<file path="src/rtl/core_pkg.sv">
// core_pkg: shared register-file write-port types and helpers for the commit unit.
package core_pkg;
    localparam int REG_AW = 5;
    localparam int XLEN_DEFAULT = 32;
    typedef struct packed {
        logic [REG_AW-1:0] rd;
        logic [XLEN_DEFAULT-1:0] data;
    } wb_entry_t;
    function automatic logic [31:0] rd_onehot(input logic [REG_AW-1:0] rd);
        return 32'd1 << rd;
    endfunction
endpackage

</file>
<file path="src/rtl/wb_fifo.sv">
// wb_fifo: DEPTH-entry FIFO holding long-latency unit results until the write port is free.
module wb_fifo
    import core_pkg::*;
#(
    parameter int W     = $bits(wb_entry_t),
    parameter int DEPTH = 4
) (
    input  logic         clk,
    input  logic         rst_n,
    input  logic         push,
    input  logic         pop,
    input  logic [W-1:0] din,
    output logic [W-1:0] dout,
    output logic         full,
    output logic         empty
);
    localparam int AW = $clog2(DEPTH);
    logic [W-1:0] mem [DEPTH];
    logic [AW-1:0] wp, rp;
    logic [AW:0] cnt;
    logic do_push, do_pop;
    assign full    = cnt == (AW+1)'(DEPTH);
    assign empty   = cnt == '0;
    assign do_push = push & ~full;
    assign do_pop  = pop & ~empty;
    assign dout    = mem[rp];
    // DEPTH is a power of two, so the pointers wrap naturally
    always_ff @(posedge clk or negedge rst_n) begin
        if (!rst_n) begin
            wp  <= '0;
            rp  <= '0;
            cnt <= '0;
        end else begin
            wp  <= do_push ? wp + 1'b1 : wp;
            rp  <= do_pop ? rp + 1'b1 : rp;
            cnt <= cnt + (AW+1)'(do_push) - (AW+1)'(do_pop);
        end
    end
    always_ff @(posedge clk) begin
        if (do_push) mem[wp] <= din;
    end
endmodule

</file>
<file path="src/rtl/wb_commit_unit.sv">
// wb_commit_unit: merges WB-pipe and buffered LU results onto the register-file write port,
// tracks pending long-latency writes and raises the decode hazard stall. Option: WB_BYPASS_EN.
module wb_commit_unit
    import core_pkg::*;
#(
    parameter int XLEN       = XLEN_DEFAULT,
    parameter int DEPTH      = 4,
    parameter int STARVE_MAX = 8
) (
    input  logic              clk,
    input  logic              rst_n,
    input  logic              pipe_valid,
    input  logic [4:0]        pipe_rd,
    input  logic [XLEN-1:0]   pipe_data,
    output logic              pipe_hold,
    input  logic              lu_valid,
    output logic              lu_ready,
    input  logic [4:0]        lu_rd,
    input  logic [XLEN-1:0]   lu_data,
    input  logic              iss_valid,
    input  logic [4:0]        iss_rd,
    output logic              iss_ready,
    input  logic [4:0]        dec_rs1,
    input  logic [4:0]        dec_rs2,
    input  logic [4:0]        dec_rd,
    output logic              hazard_stall,
`ifdef WB_BYPASS_EN
    output logic              fwd_rs1_hit,
    output logic              fwd_rs2_hit,
    output logic [XLEN-1:0]   fwd_data_rs1,
    output logic [XLEN-1:0]   fwd_data_rs2,
`endif
    output logic              ru_wr,
    output logic [4:0]        ru_rd,
    output logic [XLEN-1:0]   ru_data_wr
);
    localparam int EW = REG_AW + XLEN;
    localparam int CW = $clog2(STARVE_MAX + 1);
    logic pipe_win, pop, push, full, empty, pend_hit;
    logic [EW-1:0] head;
    logic [REG_AW-1:0] head_rd;
    logic [XLEN-1:0] head_data;
    logic [31:0] pending, pend_set, pend_clr;
    logic [CW-1:0] starve_cnt;
    wb_fifo #(.W(EW), .DEPTH(DEPTH)) u_fifo (
        .clk  (clk),
        .rst_n(rst_n),
        .push (push),
        .pop  (pop),
        .din  ({lu_rd, lu_data}),
        .dout (head),
        .full (full),
        .empty(empty)
    );
    assign {head_rd, head_data} = head;
    // rd==0 results never reach the port: pipe ones lose arbitration, LU ones are dropped
    assign pipe_win  = pipe_valid & (pipe_rd != '0);
    assign pop       = ~pipe_win & ~empty;
    assign push      = lu_valid & ~full & (lu_rd != '0);
    assign lu_ready  = ~full;
    assign pipe_hold = starve_cnt >= CW'(STARVE_MAX);
    assign iss_ready = ~pending[iss_rd];
    assign pend_set  = (iss_valid & iss_ready & (iss_rd != '0)) ? rd_onehot(iss_rd) : '0;
    assign pend_clr  = pop ? rd_onehot(head_rd) : '0;
    assign pend_hit  = pending[dec_rs1] | pending[dec_rs2] | pending[dec_rd];
`ifdef WB_BYPASS_EN
    assign fwd_rs1_hit  = ru_wr & (ru_rd == dec_rs1) & (dec_rs1 != '0);
    assign fwd_rs2_hit  = ru_wr & (ru_rd == dec_rs2) & (dec_rs2 != '0);
    assign fwd_data_rs1 = ru_data_wr;
    assign fwd_data_rs2 = ru_data_wr;
    assign hazard_stall = pend_hit;
`else
    // without forwarding, a read of the register being written this cycle must wait
    assign hazard_stall = pend_hit | (ru_wr & (ru_rd != '0) & ((ru_rd == dec_rs1) | (ru_rd == dec_rs2)));
`endif
    always_ff @(posedge clk or negedge rst_n) begin
        if (!rst_n) begin
            pending    <= '0;
            starve_cnt <= '0;
            ru_wr      <= 1'b0;
            ru_rd      <= '0;
            ru_data_wr <= '0;
        end else begin
            pending    <= ((pending & ~pend_clr) | pend_set) & ~32'd1;
            starve_cnt <= pop ? '0 : (!empty && !pipe_hold) ? starve_cnt + 1'b1 : starve_cnt;
            ru_wr      <= pipe_win | pop;
            ru_rd      <= pipe_win ? pipe_rd : pop ? head_rd : ru_rd;
            ru_data_wr <= pipe_win ? pipe_data : pop ? head_data : ru_data_wr;
        end
    end
endmodule

</file>
<file path="config.mk">
export PLATFORM = ihp-sg13g2
export DESIGN_NAME = wb_commit_unit
export DESIGN_NICKNAME = d
export VERILOG_FILES = /design/src/rtl/core_pkg.sv /design/src/rtl/wb_fifo.sv /design/src/rtl/wb_commit_unit.sv
export SDC_FILE = /design/constraint.sdc
export NUM_CORES = 1
export LEC_CHECK = 0
export ABC_AREA = 1
export BUFFER_PORTS_ARGS = -buffer_cell sg13g2_buf_2
export CORE_MARGIN = 30
export CORE_UTILIZATION = 40
export CTS_BUF_LIST = sg13g2_buf_4 sg13g2_buf_8 sg13g2_buf_16
export DETAILED_ROUTE_END_ITERATION = 8
export SKIP_CTS_REPAIR_TIMING = 1
export SLEW_MARGIN = 20
export SYNTH_ARGS = -nofsm -noshare
export SYNTH_HDL_FRONTEND = slang
export SYNTH_SLANG_ARGS = --single-unit
</file>
<file path="constraint.sdc">
create_clock -name clk -period 1.1 [get_ports clk]
set_clock_uncertainty 0.05 [all_clocks]
set_input_delay 0.055 -clock clk [delete_from_list [all_inputs] [get_ports clk]]
set_output_delay 0.055 -clock clk [all_outputs]
set_load 0.005 [all_outputs]
</file>
==> results_dict.tcl, run 1 <==
set metrics [dict create \
    ys_seq_elements 228 \
    die_w_um 294 \
    crit_required_ns 1.00 \
    grt_max_degree 9 \
    clock_latency_ns 0.30 \
    drive_above_1_share_pct 30.2 \
    area_growth_pct 53.2 \
    critical_path_depth 10 \
    rsz0062_at_grt "true" \
    timing.final.ws_setup_ns -0.326 \
    dieHeight_um 294 \
    layout_common_cells "265 x nand2_1, 241 x o21ai_1, 216 x dfrbpq_1" \
    cts_tree "done" \
    setup_viol 218 \
    dp_hpwl_mm 41.3 \
    period_needed_ns 1.43 \
    antennaDiodeCount 0 \
    crit_path_start_kind "flip-flop" \
    path_common_cell "o21ai_1" \
    grt_pass1_vias 11785 \
    clock_path_buffers 3 \
    yosys.area.top_type "dfrbpq_1" \
    drt_iter0_markers 806 \
    dp_cells 1955 \
    grt_pass1_wl_mm 79.4 \
    max_stage_delay_ns 0.20 \
    nFillCells 2653 \
    cp.buffers_inverters 2 \
    cts_buffers 38 \
    period_share_pct 130 \
    placed_cell_area_um2 26200 \
    synth.area.top_cells "dfrbpq_1 51%, nand2_1 12%, o21ai_1 10%" \
    fmax_mhz 701 \
    drv_fanout 0 \
    detail-route-antenna-nets 0 \
    layout_commonest_cell "nand2_1" \
    vias 12656 \
    arrival_ns 1.32 \
    fin_area_um2 33400 \
    drt-vias-per-instance 5.97 \
    ys_seq_area_share_pct 51.2 \
    start_util_pct 40.6 \
    tap-cell-count 0 \
    row_count 61 \
    routed_wirelength_mm 60.3 \
    wl_per_cell_um 28.4 \
    cts-root-buf "buf_8" \
    syn_inst 1479 \
    relSlewSlack_pct 90.0 \
    max_slew.worst_pin.slew_ns 0.251 \
    status "finished, violations left" \
    clk_pin_slew_ns 0.03 \
    coreArea_um2 53800 \
    antenna_found_initial 0 \
    die_area_um2 86200 \
    path_max_fanout 4 \
    cp_top_family "compound AO/OA/AOI/OAI gates" \
    r2r_cells 11 \
    yosys_most_used_dff "dfrbpq_1" \
    drv_cap 0 \
    slowest_stage "dfrbpq_1" \
    crit_type "flip-flop to primary output" \
    drc 0 \
    synth_top_area_share_pct 51.2 \
    r2r-start "u_fifo.rp[0]$_DFFE_PN0P_" \
    instances_no_fill 2120 \
    fin_nets 2217 \
    power.density_nw_per_um2 1260 \
    yosysWarnings 1 \
    ys_types 35 \
    cp_cell_sequence "buf_4 > a21oi_1 > o21ai_1 > a21oi_1 > nor3_1 > o21ai_1 > o21ai_1 > nor2_1 > nand2_1 > buf_2" \
    place_congestion 0.520 \
    drv_slew 0 \
    cp-end-kind "primary output" \
    synthesis.area_um2 21800 \
    r2r-end "pending[25]$_DFF_PN0_" \
    gr-total-overflow 0 \
    peakVddDrop_mv 22.5 \
    port_buffers 140 \
    finalPower_uw 42300 \
    r2r_slack_ns -0.25 \
    first_pass_iters 5 \
    violations "setup timing" \
    grt_usage_pct 7.80 \
    hold_viol 0 \
    ios 141 \
    min_path_type "input port to async pin" \
    clkSinkCount 228 \
    htree_levels 3 \
    synth_area_per_cell_um2 14.8 \
    p_leak_uw 1.59 \
]
==> per-stage QoR <==
step	util, %	hold slack [ns]	TNS (ns)	setup WS [ns]
after floorplan	-	0.102	-3.86	-0.0338
after global placement	48.7	0.179	-38.59	-0.333
after detailed placement	48.7	0.186	-44.76	-0.388
after CTS	51.8	-0.141	-46.33	-0.447
after global routing	62.2	0.0339	-47.97	-0.479
final	62.2	0.0656	-32.04	-0.326
==> layout make-up <==
class                           instances  area (um2)  share of cell area, %
Sequential cell                       228       11200                   33.5
Multi-Input combinational cell       1009        9630                   28.8
Timing Repair Buffer                  557        9040                   27.0
Clock buffer                           41        1660                   4.97
Tie cell                              148        1070                   3.21
Inverter                              136         838                   2.51
Clock inverter                          1        10.9                 0.0326
==> cells by family (layout without fill, tap and decap cells) <==
| group | count (synthesis) | after routing | synth area share, % |
|---|---|---|---|
| compound gates | 477 | 477 | 20.6 |
| buf+inv | 241 | 735 | 8.64 |
| other cells | 1 | 148 | 0.0332 |
| simple gates | 518 | 518 | 18.7 |
| xor+xnor | 14 | 14 | 0.931 |
| flops | 228 | 228 | 51.2 |
==> per-layer routing <==
metal   vias to the layer above  share of wire (%)  global-route usage [%]  wire, um
Metal5                        -              0.033                       0        20
Metal4                        2                5.7                   0.253      3420
Metal3                      519                 39                    12.0     23600
Metal2                     5857                 55                    19.7     33300
Metal1                     6278                  -                       -         -
==> registers in the layout, summed over array words and instances, names as in the netlist <==
register and cells:
pending 31, ru_data_wr 32, ru_rd 5, ru_wr 1
starve_cnt 4, u_fifo.cnt 3, u_fifo.mem 148, u_fifo.rp 2
u_fifo.wp 2
==> Yosys cell counts, types with 2 or more instances <==
cell type and n:
xnor2_1 10, nand2b_1 6, inv_2 6, nor3_1 13, nand2_1 367, inv_4 4
and2_1 3, nor2_1 35, inv_1 125, nor2_2 8, buf_2 31, buf_16 2
dfrbpq_1 228, o21ai_1 241, nand3_1 37, buf_4 17, buf_1 50, nand4_1 18
a22oi_1 73, nand2_2 14, xor2_1 4, buf_8 5, a221oi_1 3, nand3b_1 2
a21oi_1 157, nor2b_1 10, a21o_1 2
==> report_power, final <==
part	switching, uW	internal, uW
Clock	2550	4830
Combinational	7840	8790
Sequential	1770	16500
==> how the worst max path moves through the flow <==
stage | start | slack, ns | endpoint
6_report | pending[1]$_DFF_PN0_ | -0.33 | hazard_stall
3_3_place_gp | pipe_rd[3] | -0.33 | ru_data_wr[25]$_DFFE_PN0P_
3_5_place_dp | pipe_rd[3] | -0.39 | ru_data_wr[23]$_DFFE_PN0P_
4_1_cts | pending[2]$_DFF_PN0_ | -0.45 | hazard_stall
5_1_grt | pending[1]$_DFF_PN0_ | -0.48 | hazard_stall
2_1_floorplan | u_fifo.cnt[1]$_DFF_PN0_ | -0.03 | u_fifo.mem[3][10]$_DFFE_PP_
Power figures use the tool's default switching activity.
==> run 2: changes to the inputs <==
- CORE_UTILIZATION: 40 -> 44
- PLACE_DENSITY: default -> 0.67
==> results_dict.tcl, run 2 (synthesis results as in run 1) <==
set metrics [dict create \
    vias 12251 \
    max_slew.worst_pin.slew_ns 0.291 \
    top_register "u_fifo.mem" \
    drt_iter0_markers 664 \
    p_leak_uw 1.32 \
    violations "setup timing" \
    place_congestion 0.529 \
    grt_pass1_vias 11608 \
    row_count 58 \
    grt_usage_pct 8.19 \
    wl_metal3_mm 24.0 \
    post-route-util_pct 66.8 \
    p_switching_uw 11300 \
    drive_above_1_share_pct 27.7 \
    arrival_ns 1.33 \
    die_area_um2 80000 \
    power.density_nw_per_um2 1250 \
    placed_cell_area_um2 26100 \
    path_max_fanout 3 \
    drv_cap 0 \
    clock_latency_ns 0.29 \
    status "finished, violations left" \
    clkSinkCount 228 \
    combPwrFrac_pct 37.0 \
    routed_wirelength_mm 56.0 \
    coreArea_um2 48700 \
    swShare_pct 28.0 \
    port_buffers 140 \
    drv_slew 0 \
    instances_no_fill 2112 \
    period_needed_ns 1.44 \
    antenna_found_initial 0 \
    period_share_pct 131 \
    crit_required_ns 1.00 \
    cp_cell_sequence "buf_2 > o21ai_1 > and3_1 > nor3_1 > o21ai_1 > o21ai_1 > nor2_1 > nand2_1 > buf_2" \
    wl_metal2_mm 29.4 \
    ios 141 \
    cts_tree "done" \
    timing.final.ws_setup_ns -0.338 \
    holdWs_ns 0.0411 \
    crit_type "flip-flop to primary output" \
    min_path_type "input port to flip-flop" \
    fin_area_um2 32500 \
    slowest_stage "dfrbpq_1" \
    wl_per_cell_um 26.5 \
    die_w_um 283 \
    dieHeight_um 283 \
    layout_commonest_cell "nand2_1" \
    drc 0 \
    crit_path_start_kind "flip-flop" \
    cp-end-kind "primary output" \
    first_pass_iters 4 \
    rsz0062_at_grt "true" \
    htree_levels 3 \
    drt-vias-per-instance 5.80 \
    dp_cells 1953 \
    start_util_pct 44.8 \
    area_growth_pct 49.0 \
    cts-root-buf "buf_8" \
    seq_power_share_pct 44.9 \
    largest_reg_flops 148 \
    fin_tns_setup_ns -21.34 \
    peakVddDrop_mv 43.3 \
    max_stage_delay_ns 0.20 \
    dp_hpwl_mm 40.8 \
    cts_buffers 38 \
    setup_viol 187 \
    nFillCells 2299 \
    cell_internal_pwr_uw 29200 \
    grt_pass1_wl_mm 78.0 \
    wl_metal4_mm 2.53 \
    largestRegisters "u_fifo.mem x148, ru_data_wr x32, pending x31" \
    clock_path_buffers 3 \
    grt_max_degree 9 \
    hold_viol 0 \
    detail-route-antenna-nets 0 \
    fmax_mhz 695 \
    relSlewSlack_pct 88.4 \
    clk_pin_slew_ns 0.03 \
    drv_fanout 0 \
    layout_common_cells "258 x nand2_1, 241 x o21ai_1, 213 x dfrbpq_1" \
    gr-total-overflow 0 \
    antennaDiodeCount 0 \
    clkPwrFrac_pct 18.1 \
    path_common_cell "o21ai_1" \
    tap-cell-count 0 \
    fin_nets 2209 \
]
==> run 2: area by class of cell <==
| type | instances | area, um2 | share of cell area (%) |
|---|---|---|---|
| Clock buffer | 41 | 1660 | 5.11 |
| Clock inverter | 1 | 10.9 | 0.0335 |
| Inverter | 136 | 818 | 2.52 |
| Multi-Input combinational cell | 1009 | 9330 | 28.7 |
| Sequential cell | 228 | 11200 | 34.4 |
| Tie cell | 148 | 1070 | 3.30 |
| Timing Repair Buffer | 549 | 8450 | 26.0 |
==> run 2: critical path, delay by kind of cell (launching register included) <==
family / cells / cell delay (ns)
flops: 1 / 0.20
buf+inv: 2 / 0.20
compound gates: 3 / 0.34
simple gates: 4 / 0.29
==> run 2: path summary, 6_finish.rpt <==
check / cells past startpoint / slack, ns / from / end
max reg2reg: 10 / -0.23 / u_fifo.cnt[2]$_DFF_PN0_ / u_fifo.mem[3][35]$_DFFE_PP_
min reg2reg: 2 / 0.23 / u_fifo.mem[2][31]$_DFFE_PP_ / u_fifo.mem[2][31]$_DFFE_PP_
max: 9 / -0.34 / pending[8]$_DFF_PN0_ / hazard_stall
min: 4 / 0.04 / lu_rd[0] / u_fifo.mem[2][32]$_DFFE_PP_
min in group asynchronous: 2 / 0.37 / rst_n / pending[30]$_DFF_PN0_
max in group asynchronous: 3 / 0.27 / rst_n / u_fifo.wp[1]$_DFFE_PN0P_
==> run 2: metrics by stage <==
step / total power (uW) / worst slack (ns)
floorplan: 23700 / -0.0338
global placement: 28100 / -0.257
detailed placement: 28400 / -0.258
CTS: 35800 / -0.431
global route: 42400 / -0.470
finish: 40500 / -0.338
==> run 2: power groups by stage <==
stage / sequential, uW / combinational, uW / clock (uW)
2_1_floorplan: 17600 / 6080 / 0
3_3_place_gp: 18000 / 10100 / 0
3_5_place_dp: 18000 / 10300 / 0
4_1_cts: 17900 / 10400 / 7410
5_1_grt: 18500 / 16200 / 7700
6_report: 18200 / 15000 / 7360
==> run 2: layer usage <==
metal   GRT usage [%]  share of wire [%]  up-vias
Metal2           19.6                 52     5616
Metal3           13.6                 43      375
Metal4          0.165                4.5        9
Metal1              -                  -     6251
Metal5              0               0.12        -
